**src/rtl/drum_column_sequencer.sv**
```systemverilog
// Column sequencer for the drum-mesh finite-difference update.
// Loads and walks the u_n / u_n-1 banks and feeds the compute datapath.
module drum_column_sequencer #(
    parameter int ROWS      = 30,
    parameter int ADDR_W    = 5,
    parameter int AUDIO_ROW = 15
) (
    input  logic              clk,
    input  logic              rst,
    input  logic              init_start,
    input  logic [17:0]       init_data,
    output logic [ADDR_W-1:0] init_addr,
    input  logic              step_start,
    output logic              step_done,
    output logic              ready,
    output logic              busy,
    output logic [ADDR_W-1:0] un_raddr,
    output logic [ADDR_W-1:0] un_waddr,
    output logic [ADDR_W-1:0] unm1_raddr,
    output logic [ADDR_W-1:0] unm1_waddr,
    output logic              un_we,
    output logic              unm1_we,
    output logic [17:0]       un_d,
    output logic [17:0]       unm1_d,
    input  logic [17:0]       un_q,
    input  logic [17:0]       unm1_q,
    output logic [17:0]       cu_center,
    output logic [17:0]       cu_up,
    output logic [17:0]       cu_down,
    output logic [17:0]       cu_prev,
    output logic              cu_valid,
    output logic [ADDR_W-1:0] cu_row,
    input  logic [17:0]       cu_result,
    output logic [17:0]       audio_sample,
    output logic [15:0]       step_count
);

    typedef enum logic [3:0] {
        S_IDLE,
        S_INIT,
        S_READY,
        S_PRIME,
        S_PWAIT,
        S_RD,
        S_WT,
        S_CMP,
        S_WB,
        S_DONE
    } state_t;

    localparam logic [ADDR_W-1:0] LAST = ADDR_W'(ROWS - 1);
    localparam logic [ADDR_W-1:0] AUD  = ADDR_W'(AUDIO_ROW);
    localparam logic [ADDR_W-1:0] ONE  = ADDR_W'(1);

    state_t            state_q, state_d;
    logic [ADDR_W-1:0] row_q, row_d;
    logic [17:0]       center_q, center_d;
    logic [17:0]       up_q, up_d;
    logic [17:0]       down_q, down_d;
    logic [17:0]       prev_q, prev_d;
    logic [17:0]       result_q, result_d;
    logic [17:0]       audio_q, audio_d;
    logic [15:0]       count_q, count_d;
    logic [ADDR_W-1:0] rd_next;

    // The up-neighbour read clamps at the last row; its data is zeroed later.
    assign rd_next = (row_q == LAST) ? LAST : row_q + ONE;

    always_ff @(posedge clk) begin
        if (rst) begin
            state_q  <= S_IDLE;
            row_q    <= '0;
            center_q <= '0;
            up_q     <= '0;
            down_q   <= '0;
            prev_q   <= '0;
            result_q <= '0;
            audio_q  <= '0;
            count_q  <= '0;
        end else begin
            state_q  <= state_d;
            row_q    <= row_d;
            center_q <= center_d;
            up_q     <= up_d;
            down_q   <= down_d;
            prev_q   <= prev_d;
            result_q <= result_d;
            audio_q  <= audio_d;
            count_q  <= count_d;
        end
    end

    always_comb begin
        state_d    = state_q;
        row_d      = row_q;
        center_d   = center_q;
        up_d       = up_q;
        down_d     = down_q;
        prev_d     = prev_q;
        result_d   = result_q;
        audio_d    = audio_q;
        count_d    = count_q;
        init_addr  = '0;
        un_raddr   = '0;
        unm1_raddr = '0;
        un_waddr   = '0;
        unm1_waddr = '0;
        un_we      = 1'b0;
        unm1_we    = 1'b0;
        un_d       = '0;
        unm1_d     = '0;
        unique case (state_q)
            S_IDLE: begin
                if (init_start) begin
                    state_d = S_INIT;
                    row_d   = '0;
                end
            end
            S_INIT: begin
                init_addr  = row_q;
                un_waddr   = row_q;
                unm1_waddr = row_q;
                un_we      = 1'b1;
                unm1_we    = 1'b1;
                un_d       = init_data;
                unm1_d     = init_data;
                if (row_q == LAST) begin
                    state_d = S_READY;
                    row_d   = '0;
                end else begin
                    row_d = row_q + ONE;
                end
            end
            S_READY: begin
                if (init_start) begin
                    state_d = S_INIT;
                    row_d   = '0;
                end else if (step_start) begin
                    state_d = S_PRIME;
                end
            end
            S_PRIME: begin
                un_raddr = '0;
                row_d    = '0;
                state_d  = S_PWAIT;
            end
            S_PWAIT: begin
                center_d = un_q;
                down_d   = '0;
                row_d    = '0;
                state_d  = S_RD;
            end
            S_RD: begin
                un_raddr   = rd_next;
                unm1_raddr = row_q;
                state_d    = S_WT;
            end
            S_WT: begin
                un_raddr   = rd_next;
                unm1_raddr = row_q;
                up_d       = (row_q == LAST) ? '0 : un_q;
                prev_d     = unm1_q;
                state_d    = S_CMP;
            end
            S_CMP: begin
                un_raddr   = rd_next;
                unm1_raddr = row_q;
                result_d   = cu_result;
                state_d    = S_WB;
            end
            S_WB: begin
                un_waddr   = row_q;
                unm1_waddr = row_q;
                un_we      = 1'b1;
                unm1_we    = 1'b1;
                un_d       = result_q;
                unm1_d     = center_q;
                if (row_q == AUD) begin
                    audio_d = result_q;
                end
                down_d   = center_q;
                center_d = up_q;
                if (row_q == LAST) begin
                    row_d   = '0;
                    state_d = S_DONE;
                end else begin
                    row_d   = row_q + ONE;
                    state_d = S_RD;
                end
            end
            S_DONE: begin
                count_d = count_q + 16'd1;
                state_d = S_READY;
            end
            default: begin
                state_d = S_IDLE;
            end
        endcase
    end

    assign ready        = (state_q == S_READY);
    assign busy         = (state_q != S_IDLE) && (state_q != S_READY);
    assign step_done    = (state_q == S_DONE);
    assign cu_valid     = (state_q == S_CMP);
    assign cu_row       = row_q;
    assign cu_center    = center_q;
    assign cu_up        = up_q;
    assign cu_down      = down_q;
    assign cu_prev      = prev_q;
    assign audio_sample = audio_q;
    assign step_count   = count_q;

endmodule
```
**config.mk**
```make
export PLATFORM = ihp-sg13g2
export DESIGN_NAME = drum_column_sequencer
export DESIGN_NICKNAME = d
export VERILOG_FILES = /design/src/rtl/drum_column_sequencer.sv
export SDC_FILE = /design/constraint.sdc
export NUM_CORES = 1
export LEC_CHECK = 0
export BUFFER_PORTS_ARGS = -buffer_cell sg13g2_buf_1
export CAP_MARGIN = 30
export CELL_PAD_IN_SITES_DETAIL_PLACEMENT = 1
export CELL_PAD_IN_SITES_GLOBAL_PLACEMENT = 1
export CORE_ASPECT_RATIO = 0.8
export CORE_MARGIN = 25
export CORE_UTILIZATION = 30
export CTS_CLUSTER_SIZE = 7
export DETAILED_ROUTE_END_ITERATION = 10
export PLACE_DENSITY_LB_ADDON = 0.12
export RECOVER_POWER = 100
export SLEW_MARGIN = 20
export SYNTH_ARGS = -nofsm -noshare
export SYNTH_HDL_FRONTEND = slang
export SYNTH_SLANG_ARGS = --single-unit
export TNS_END_PERCENT = 50
```
**constraint.sdc**
```tcl
create_clock -name clk -period 1.6 [get_ports clk]
set_clock_uncertainty 0.15 [all_clocks]
set_input_delay 0.32 -clock clk [delete_from_list [all_inputs] [get_ports clk]]
set_output_delay 0.32 -clock clk [all_outputs]
set_load 0.005 [all_outputs]
```
Yosys cells after proc, flatten, opt, wreduce, memory -nomap -nowiden
Cells that the tools add are included.
Widths: inputs -> output; s select.

word-level totals
  flip-flop bits (word level) = 133
  bits in latches = 0
  memory bits (writable) = 0
  ROM bits = 0
  input port bits = 76
  memories kept = 0

cells by class
  add/sub/neg operators = 2
  multipliers = 0
  divide/modulo/power cells = 0
  magnitude comparators = 0
  equal/unequal tests = 16
  shift operators = 0
  mux-type cells = 20
  bitwise logic cells = 0
  reductions and logical operators = 12

operator list
  cell                   number
  $pmux 18 s2            4
  $pmux 4 s10            1
  $mux 5                 7
  $mux 4                 5
  $mux 18                1
  $add 16x1->16 const B  1
  $eq 4x3->1 const B     4
  $pmux 5 s3             1
  $eq 4x2->1 const B     2
  $eq 4x4->1 const B     2
  $reduce_or 2->1        3
  $add 5x1->5 const B    1
  $eq 5x4->1 const B     1
  $eq 5x5->1 const B     1
  $eq 4x1->1 const B     1
  $logic_not 4->1        1
  $ne 2x2->1 const B     2
  $ne 4x2->1 const B     1
  $reduce_and 2->1       2
  $reduce_bool 4->1      1
  $ne 3x3->1 const B     1
  $reduce_and 3->1       1
  $reduce_bool 3->1      1
  $reduce_or 3->1        1
  4 further kinds        4

Logic depth before layout (Yosys ltp)
Gate-level depths: netlist (run 1).

  depth after elaboration = 4
  mapped depth = 10
  gate-level depth less buffers = 5

Least setup slack after synthesis (run 1)
No wires, ideal clock.

  kind = register -> output
  start = register state_q[1]
  end = output un_d[0]
  arrival = 1.035 ns
  required time = 1.130 ns
  path slack = 0.095 ns
  stages on the path, launching flop included = 9
  buffers on the path = 4
  cell sequence = dfrbpq_1 buf_16 or2_2 buf_4 nor2_1 buf_1 buf_2 a22oi_1 inv_1

between the ends
  word-level cells in the longest chain between the ends = 2
  elaborated cells on any way between the ends = 3
  classes of those cells = 2 x eq/ne; 1 x mux

ends and longest elaborated chain
  element                                   RTL line  RTL
  start, declared                           55        state_t state_q, state_d;
  start signal, assigned                    81        state_q <= state_d;
  $eq 4x4->1 or $eq 4x1->1 (tied branches)  112       unique case (state_q)
  $pmux 18 s2 (*)                           112
  end, declared                             23        output logic [17:0] un_d,

Every way passes the cells marked *; elsewhere a longest branch is shown, timed or not.

Worst setup path after layout (run 1)
  start = register state_q[0]
  end = output unm1_d[3]

between the ends
  word-level cells in the longest chain between the ends = 2
  elaborated cells on any way between the ends = 3
  classes of those cells = 2 x eq/ne; 1 x mux

ends and longest elaborated chain
  element                                   RTL line  RTL
  $eq 4x4->1 or $eq 4x1->1 (tied branches)  112
  $pmux 18 s2 (*)                           112
  end, declared                             24        output logic [17:0] unm1_d,

Marks and branches as above.

==> results.md, run 1 <==
* Routability cong. at 0.583
* Final-report hold violation count at 0
* Ys flop type: dfrbpq_1
* Io pins at 254
* Minimum clock period at 1790 ps
* Placed instance area at 15000 sq um
* Slowest cell on crit path: dfrbpq_2
* Synth top area cells: dfrbpq_1 (55%), nand2_1 (9.9%), a21oi_1 (7.9%)
* Power Dens Cells at 526 nW/um^2
* Num rows at 46
* Top cells by count, synth: nand2_1 (163), dfrbpq_1 (133), a21oi_1 (103)
* Most common cell in the netlist: nand2_1
* Final non-filler cell total at 1316
* Iteration-0 DRC Markers at 261
* Largest fanout on the critical path at 8
* Clock power share at 44.3%
* Failing checks: fanout limit, setup timing
* Initial core utilization at 30.9%
* Vias at 6832
* Pwr Total at 9.61 mW
* Detailed Place HPWL at 31600 microns
* Mapped Cells at 749
* Crit path buffers/inverters at 5
* Final Cell Area at 18300 sq um
* RSZ-0062 raised after global routing: true
* Die Span X at 273 microns
* Status: complete, but fails checks
* DRC viols at 0
* Final worst-path cycle share at 112%
* Critical Path AT at 1320 ps
* Critical path class: flop to primary output
* Post-DR wirelength/cell at 30.8 microns
* Post-synth top area cell: dfrbpq_1
* Congestion Overflow GR at 0
* Cell Chain, Critical Path: nand2b_2, buf_1, nor2_2, buf_8, buf_2, a22oi_1, inv_1, buf_2
* Leakage at 1270 nW
* Sequential element share of the synthesized area at 54.8%
* Number of max-fanout violations in the final report at 1
* Nets at 1389
* Pre-CTS setup slack at 29.3 ps
* Library cells used by synthesis at 33
* Min-delay worst type: primary input to flop
* Share of power burned in registers at 47.6%
* Setup WS post-layout at -191 ps
* Sw Ratio at 17.8%
* Vias in the first global route at 7465
* Port bufs at 253
* P&R area growth vs syn at 53.5%
* Critical Path RT at 1130 ps
* CTS sink cnt at 133
* Mapped Area at 11900 sq um
* Initial antenna violation count at 0
* CTS tree: done
* Post-Route WL at 40600 microns
* Largest net degree at the start of global routing at 17
* Clock latency on the worst-skew pair at 370 ps
* Drt pass-1 iters at 4
* Share of layout cells above drive strength 1 at 14.5%
* Vias per Instance at 5.19
* Slew Limit Fails at 0
* Synth top area share at 54.8%
* Critical Path Most Common Cell: buf_2
* Number of synthesized register bits at 133
* Cell Int Power at 7.90 mW
* First-pass GRT wire length at 58600 microns
* Crit path launch type: flop
* Tap Cells at 0
* Die area at 62200 sq um
* Core ar. at 38600 sq um
* Clock buffer depth at 3
* All-layer global routing usage at 8.48%
* Worst slew pin tran at 317 ps
* CTS root buf: buf_8
* Worst-path clk slew at 30 ps
* Post-route ant nets at 0
* Largest stage delay, worst path at 230 ps
* Combinational power share at 8.1%
* Largest delay share family, worst path: buffers and inverters
* Die H at 228 microns
* Peak VDD IR at 7.68 mV
* H-tree depth at 5
* N_diodes at 0
* Placed cell count at 1173
* Critical Path End Type: primary output
* Avg Synthesized Cell Area at 15.9 sq um
* Slew HR at 87.4%
* # Max-Cap Violations at 0
* Yosys warns at 1
* Fmax at 0.558 GHz
* Final setup fails at 64
* NetSw at 1.71 mW
* Total CTS buffers at 49
## cell usage in the layout, fill, tap and decap left out, types with 2 or more instances in the layout
| cell | count |
|---|---|
| nor2_2 | 5 |
| a21oi_1 | 101 |
| nand3_1 | 23 |
| buf_2 | 81 |
| nor2b_2 | 2 |
| dfrbpq_2 | 3 |
| and2_2 | 2 |
| dfrbpq_1 | 130 |
| buf_1 | 284 |
| or3_1 | 3 |
| buf_8 | 57 |
| nor4_1 | 3 |
| o21ai_1 | 8 |
| nand4_1 | 4 |
| xnor2_1 | 7 |
| tiehi | 133 |
| a21oi_2 | 3 |
| inv_2 | 2 |
| nand2b_2 | 3 |
| and3_1 | 2 |
| and2_1 | 15 |
| xor2_1 | 7 |
| nor3_2 | 2 |
| nand2_1 | 161 |
| nand2b_1 | 5 |
| or2_1 | 2 |
| nor3_1 | 4 |
| nand2_2 | 2 |
| a22oi_1 | 75 |
| mux2_1 | 4 |
| nor2_1 | 43 |
| nor2b_1 | 10 |
| inv_1 | 47 |
| buf_16 | 19 |
| dlygate4sd3_1 | 51 |
| buf_4 | 7 |
## state kept, by name (all words and copies together) (netlist names)
register	flops
result_q	18
cu_up	18
cu_down	18
cu_row	5
cu_center	18
audio_sample	18
step_count	16
state_q	4
cu_prev	18
## repair_timing
| item | in CTS | in global routing |
|---|---|---|
| hold endpoints to repair | 52 | 0 |
| setup endpoints to repair | 66 | 78 |
| pin swaps | 6 | 25 |
| setup buffers | 24 | 16 |
| hold buffers | 51 | 0 |
| gates resized for setup | 84 | 56 |
## final timing paths
path,from,to,slack [ps],cells after the start
setup / recovery,state_q[0],unm1_d[3],-190,8
hold / removal,un_q[6],cu_center[6],30,3
setup reg to reg,state_q[0],state_q[1],-180,18
hold reg to reg,cu_prev[13],cu_prev[13],140,2
## per-layer routing
metal	routed length (microns)	GRT usage (%)	vias to the layer above
Metal1	-	-	3611
Metal2	21500	20.4	3160
Metal3	18700	14.1	61
Metal4	449	0.0698	0
Metal5	0	0	-
## worst min-delay path: cells and delay by family
kind / cells / cell delay (ps)
buffers and inverters: 1 / 60
AO/OA/AOI/OAI: 2 / 130
## power groups by stage
stage	logic [mW]	registers (mW)	clock network, mW
after floorplan	0.295	4.60	0
after global placement	0.527	4.61	0
after detailed placement	0.531	4.61	0
after CTS	0.702	4.57	4.32
after global routing	0.852	4.58	4.49
final	0.780	4.57	4.26
## final cells by class
class                           instances  area [sq um]
Clock buffer                           49          1500
Clock inverter                          5          27.2
Fill cell                            2731         20300
Inverter                               45           254
Multi-Input combinational cell        501          4550
Sequential cell                       133          6520
Tie cell                              133           965
Timing Repair Buffer                  450          4430
## stage by stage
stage / utilization, % / hold WS, ps / setup TNS (ps)
final: 47.4 / 31.6 / -9170
after CTS: 46.4 / 0.613 / -8230
after global placement: 38.9 / 134 / 0
after global routing: 47.4 / 2.34 / -16200
after detailed placement: 39.0 / 138 / 0
after floorplan: - / 134 / 0
## cell families (layout without fill, tap and decap cells)
| group | count (synthesis) | after routing | synth area share (%) |
|---|---|---|---|
| flip-flops | 133 | 133 | 54.8 |
| XOR/XNOR | 14 | 14 | 1.71 |
| buffers and inverters | 114 | 549 | 7.43 |
| AND/OR/NAND/NOR | 294 | 294 | 19.8 |
| other | 1 | 133 | 0.0610 |
| AO/OA/AOI/OAI | 189 | 189 | 15.7 |
| multiplexers | 4 | 4 | 0.610 |
Note: power is estimated with default switching activity, not from simulation.
==> inputs of run 2 (changes only) <==
--- a/config.mk
+++ b/config.mk
@@ -9,7 +9,6 @@
 export CAP_MARGIN = 30
 export CELL_PAD_IN_SITES_DETAIL_PLACEMENT = 1
 export CELL_PAD_IN_SITES_GLOBAL_PLACEMENT = 1
-export CORE_ASPECT_RATIO = 0.8
 export CORE_MARGIN = 25
 export CORE_UTILIZATION = 30
 export CTS_CLUSTER_SIZE = 7
==> run 2 against run 1 <==
Net effect:
- the flow still finishes with violations (fanout limit, setup timing)
- power is 1.5% lower
- clock-buffer cell count stayed put
- sequential cell count stayed put
- sequential power hardly changed
- fmax is 1.8% higher
- setup slack better by 32 ps
- non-clock buffer count is 21 lower
- critical endpoint is now un_d[12]
- largest power group unchanged
- highest routed layer unchanged
==> results.md, run 2 (synthesized netlist as in run 1, its figures left out) <==
* Critical Path RT at 1130 ps
* Sw Ratio at 17.2%
* N_diodes at 0
* Cell Int Power at 7.84 mW
* Metal3 WL at 17700 microns
* Metal2 WL at 20100 microns
* Final worst-path cycle share at 110%
* Detailed Place HPWL at 30600 microns
* NetSw at 1.63 mW
* Largest delay share family, worst path: buffers and inverters
* Num rows at 52
* Io pins at 254
* Core Util, Final at 45.5%
* Peak VDD IR at 13.2 mV
* Largest net degree at the start of global routing at 17
* Largest fanout on the critical path at 7
* Crit path launch type: flop
* Port bufs at 253
* Drt pass-1 iters at 4
* Vias at 6621
* Leakage at 1320 nW
* Clock latency on the worst-skew pair at 370 ps
* Minimum clock period at 1760 ps
* RSZ-0062 raised after global routing: true
* Share of layout cells above drive strength 1 at 11.4%
* Initial core utilization at 30.5%
* All-layer global routing usage at 8.09%
* Placed instance area at 15100 sq um
* Most frequent cells in the layout: buf_1 (300), nand2_1 (162), tiehi (133)
* Min-delay worst type: primary input to flop
* Slew HR at 87.7%
* Pwr Total at 9.47 mW
* Final-report hold violation count at 0
* Die area at 62100 sq um
* # Max-Cap Violations at 0
* Setup WS post-layout at -160 ps
* Die Span X at 249 microns
* Final setup fails at 71
* Total CTS buffers at 49
* Post-route ant nets at 0
* Crit path buffers/inverters at 5
* P&R area growth vs syn at 49.0%
* Largest stage delay, worst path at 180 ps
* Nets at 1368
* CTS tree: done
* H-tree depth at 5
* Initial antenna violation count at 0
* Worst slew pin tran at 308 ps
* Tap Cells at 0
* Iteration-0 DRC Markers at 276
* Post-DR wirelength/cell at 29.4 microns
* Number of max-fanout violations in the final report at 1
* Vias per Instance at 5.11
* Final Cell Area at 17700 sq um
* Critical path class: flop to primary output
* Core ar. at 39000 sq um
* Clock buffer depth at 3
* Power Dens Cells at 534 nW/um^2
* Slew Limit Fails at 0
* Congestion Overflow GR at 0
* Fmax at 0.568 GHz
* Post-Route WL at 38100 microns
* Share of power burned in registers at 48.3%
* Combinational power share at 7.1%
* DRC viols at 0
* Slowest cell on crit path: dfrbpq_2
* Die H at 249 microns
* Routability cong. at 0.574
* CTS sink cnt at 133
* Commonest non-fill, non-tap cell in the layout: buf_1
* Critical Path Most Common Cell: buf_2
* Setup TNS at -6460 ps
* First-pass GRT wire length at 56000 microns
* Metal4 wire length at 296 microns
* Failing checks: fanout limit, setup timing
* Status: complete, but fails checks
* Clock power share at 44.6%
* Worst-path clk slew at 30 ps
* Cell Chain, Critical Path: or2_2, nor3_2, buf_2, buf_8, buf_1, a22oi_1, inv_1, buf_2
* CTS root buf: buf_8
* Critical Path End Type: primary output
* Critical Path AT at 1290 ps
* Layout fillers at 2776
* Vias in the first global route at 7415
-- run 2: cell count changes in the layout (fill, tap and decap cells not counted), moves of 3 or more --
cell,change
buf_2,-19
buf_1,+16
buf_8,-12
a21oi_1,+3
a21oi_2,-3
-- run 2: through the flow --
stage                     hold slack [ps]  setup slack (ps)  cells
after floorplan                       134              94.6    881
after global routing                 4.05              -269   1295
after CTS                            1.70              -216   1291
after detailed placement              142              50.6   1179
final                                21.1              -160   1295
after global placement                133              84.9   1179
-- run 2: routing by layer --
metal   share of wire, %  vias up  track usage, %
Metal5                 0        -               0
Metal4              0.78        0           0.119
Metal3                46       36            13.4
Metal2                53     3007            19.4
Metal1                 -     3578               -
-- run 2: worst reg2reg max path, stage by stage, from the launching register on --
cell and delay (ps):
dfrbpq_2 200, buf_1 80, buf_1 110, nor2_2 80, nor2b_1 150, buf_1 220, buf_1 220, buf_2 170
nand2_1 70, a21oi_1 60
-- run 2: path summary, 6_finish.rpt --
check,from,slack (ps),to,depth (start not counted)
max,state_q[1],-160,un_d[12],8
min,un_q[10],20,cu_up[10],3
max reg2reg,state_q[3],-40,cu_prev[4],9
min reg2reg,cu_prev[3],140,cu_prev[3],2
-- run 2: layout make-up --
cell class | instances | area (sq um) | area share, %
multi-input cells | 501 | 4510 | 25.5
inverters | 45 | 250 | 1.41
flip-flops and latches | 133 | 6520 | 36.8
tie cells | 133 | 965 | 5.45
repair buffers | 429 | 3940 | 22.2
clock inverters | 5 | 27.2 | 0.154
clock buffers | 49 | 1500 | 8.49
-- run 2: what timing repair did --
item | 4_1_cts | 5_1_grt
setup endpoints to repair | 63 | 68
endpoints found under the hold margin | 49 | 0
hold buffers | 49 | 0
gates resized for setup | 73 | 17
pin swaps | 27 | 9
setup buffers | 9 | 4
-- run 2: power by group through the flow --
stage | sequential [mW] | combinational, mW | clock [mW]
finish | 4.57 | 0.670 | 4.22
global route | 4.58 | 0.745 | 4.47
CTS | 4.57 | 0.655 | 4.29
detailed placement | 4.61 | 0.519 | 0
global placement | 4.61 | 0.513 | 0
floorplan | 4.60 | 0.295 | 0
==> inputs of run 3 (changes only) <==
--- a/config.mk
+++ b/config.mk
@@ -5,7 +5,6 @@
 export SDC_FILE = /design/constraint.sdc
 export NUM_CORES = 1
 export LEC_CHECK = 0
-export BUFFER_PORTS_ARGS = -buffer_cell sg13g2_buf_1
 export CAP_MARGIN = 30
 export CELL_PAD_IN_SITES_DETAIL_PLACEMENT = 1
 export CELL_PAD_IN_SITES_GLOBAL_PLACEMENT = 1
@@ -13,9 +12,9 @@
 export CORE_UTILIZATION = 30
 export CTS_CLUSTER_SIZE = 7
 export DETAILED_ROUTE_END_ITERATION = 10
+export DONT_BUFFER_PORTS = 1
 export PLACE_DENSITY_LB_ADDON = 0.12
 export RECOVER_POWER = 100
-export SLEW_MARGIN = 20
 export SYNTH_ARGS = -nofsm -noshare
 export SYNTH_HDL_FRONTEND = slang
 export SYNTH_SLANG_ARGS = --single-unit
==> run 3 against run 2 <==
Net effect:
- the run still ends with fanout limit, setup timing unresolved
- wire length is 2.4% lower
- global-route usage is 0.38 points lower
- combinational power hardly changed
- register-to-register slack hardly changed
- sequential cell count stayed put
- fmax is 2.2% higher
- setup slack better by 37 ps
- sequential share of layout area is 2.8 points higher
- power hardly changed
- clock-buffer cell count stayed put
- first-iteration DRC count is 22% higher
- final cell count is 19% lower
- critical path type unchanged
- critical endpoint unchanged
- largest power group unchanged
==> results.md, run 3 (synthesized netlist as in run 1, its figures left out) <==
* # Max-Cap Violations at 0
* CTS root buf: buf_8
* Post-route ant nets at 0
* Clock latency on the worst-skew pair at 370 ps
* Nets at 1124
* H-tree depth at 5
* Area taken by flip-flops and latches at 6520 sq um
* N_diodes at 0
* Num rows at 52
* Leakage at 1420 nW
* Port bufs at 0
* Final-report hold violation count at 0
* Core Util, Final at 42.2%
* GRT Max-Usage Layer: Metal2
* Slew HR at 77.8%
* Die Span X at 249 microns
* Clock buffer depth at 3
* Largest fanout on the critical path at 8
* Core ar. at 39000 sq um
* Critical path class: flop to primary output
* Final setup fails at 58
* Minimum clock period at 1720 ps
* Worst R2R Start: state_q[1]
* Slew Limit Fails at 0
* Commonest non-fill, non-tap cell in the layout: nand2_1
* CTS sink cnt at 133
* Drt pass-1 iters at 4
* Metal2 Track Usage GR at 18.3%
* First-pass GRT wire length at 53000 microns
* Status: complete, but fails checks
* R2R depth at 16
* Initial antenna violation count at 0
* Io pins at 254
* Critical Path AT at 1250 ps
* Detailed Place HPWL at 28300 microns
* Setup TNS at -4910 ps
* Share of layout cells above drive strength 1 at 13.6%
* Post-DR wirelength/cell at 35.4 microns
* Crit path launch type: flop
* Pre-CTS setup slack at 57.6 ps
* Vias per Instance at 5.76
* HP Start: step_start
* Die area at 62100 sq um
* Most frequent cells in the layout: nand2_1 (162), tiehi (133), dfrbpq_1 (130)
* Final worst-path cycle share at 108%
* P&R area growth vs syn at 38.3%
* Worst-path clk slew at 30 ps
* Hold path endpoint: state_q[2]
* Power Dens Cells at 575 nW/um^2
* Number of max-fanout violations in the final report at 3
* Vias in the first global route at 6464
* Routability cong. at 0.580
* Vias at 6050
* DRC viols at 0
* Pwr Total at 9.47 mW
* Largest net degree at the start of global routing at 137
* CTS tree: done
* GR Layer Usage Metal3 at 12.9%
* Layout fillers at 2693
* RSZ-0062 raised after global routing: true
* Post-Route WL at 37200 microns
* Peak VDD IR at 6.80 mV
* Total CTS buffers at 49
* Tap Cells at 0
* Setup WS post-layout at -123 ps
* All-layer global routing usage at 7.71%
* Hold WS at 43.0 ps
* Failing checks: fanout limit, setup timing
* Hold depth at 3
* Area of the multi-input gates at 4580 sq um
* Iteration-0 DRC Markers at 338
* Initial core utilization at 30.5%
* Min-delay worst type: primary input to flop
* Reg-to-Reg End: state_q[1]
* GR Layer Usage Metal4 at 0.238%
* FF-to-FF setup slack at -30 ps
* Critical Path RT at 1130 ps
* Critical Path End Type: primary output
* Fmax at 0.580 GHz
* Congestion Overflow GR at 0
* Die H at 249 microns
* Worst slew pin tran at 557 ps
==> run 3: cell type report <==
class	instances	area share, %
flip-flops and latches	133	39.6
multi-input cells	501	27.9
repair buffers	185	15.7
clock buffers	49	9.14
tie cells	133	5.86
inverters	45	1.63
clock inverters	5	0.165
==> run 3: worst max path at each step <==
stage	start	endpoint	slack [ps]	depth (start not counted)
global route	state_q[1]	unm1_d[14]	-230	8
detailed placement	state_q[2]	step_count[15]	60	7
floorplan	state_q[1]	un_d[0]	90	8
finish	state_q[1]	un_d[12]	-120	8
global placement	state_q[2]	step_count[15]	80	7
CTS	state_q[2]	un_d[9]	-110	6
==> run 3: per-layer routing <==
| metal | share of wire [%] | up-vias | wire length [microns] |
|---|---|---|---|
| Metal1 | - | 3081 | - |
| Metal2 | 52 | 2870 | 19200 |
| Metal3 | 46 | 99 | 17200 |
| Metal4 | 2.1 | 0 | 795 |
| Metal5 | 0 | - | 0 |
==> run 3: where the power goes <==
| part | internal, mW | total [mW] | switching [mW] |
|---|---|---|---|
| Combinational | 0.329 | 0.668 | 0.339 |
| Clock | 2.97 | 4.22 | 1.25 |
| Sequential | 4.55 | 4.58 | 0.0279 |
| Total | 7.85 | 9.47 | 1.62 |
==> run 3: through the flow <==
step	cell area [sq um]	std cells
3_5_place_dp	13100	904
6_report	16500	1051
2_1_floorplan	12900	881
4_1_cts	16100	1044
3_3_place_gp	13100	904
5_1_grt	16500	1051
==> run 3: timing repair <==
item                                    CTS  global route
pin swaps                                 9            18
gates cloned                              0             0
setup buffers                            21             5
endpoints found under the setup margin   65            78
endpoints found under the hold margin   107           105
resized for setup                        55            41
hold buffers                             65             3
==> run 3: worst max-delay path, cell delays in order, from the launching register on <==
cell      delay (ps)
dfrbpq_2         180
or2_2            170
nor2_2            70
buf_2             90
buf_8             90
buf_16            80
buf_16            70
a22oi_1           70
inv_1             70
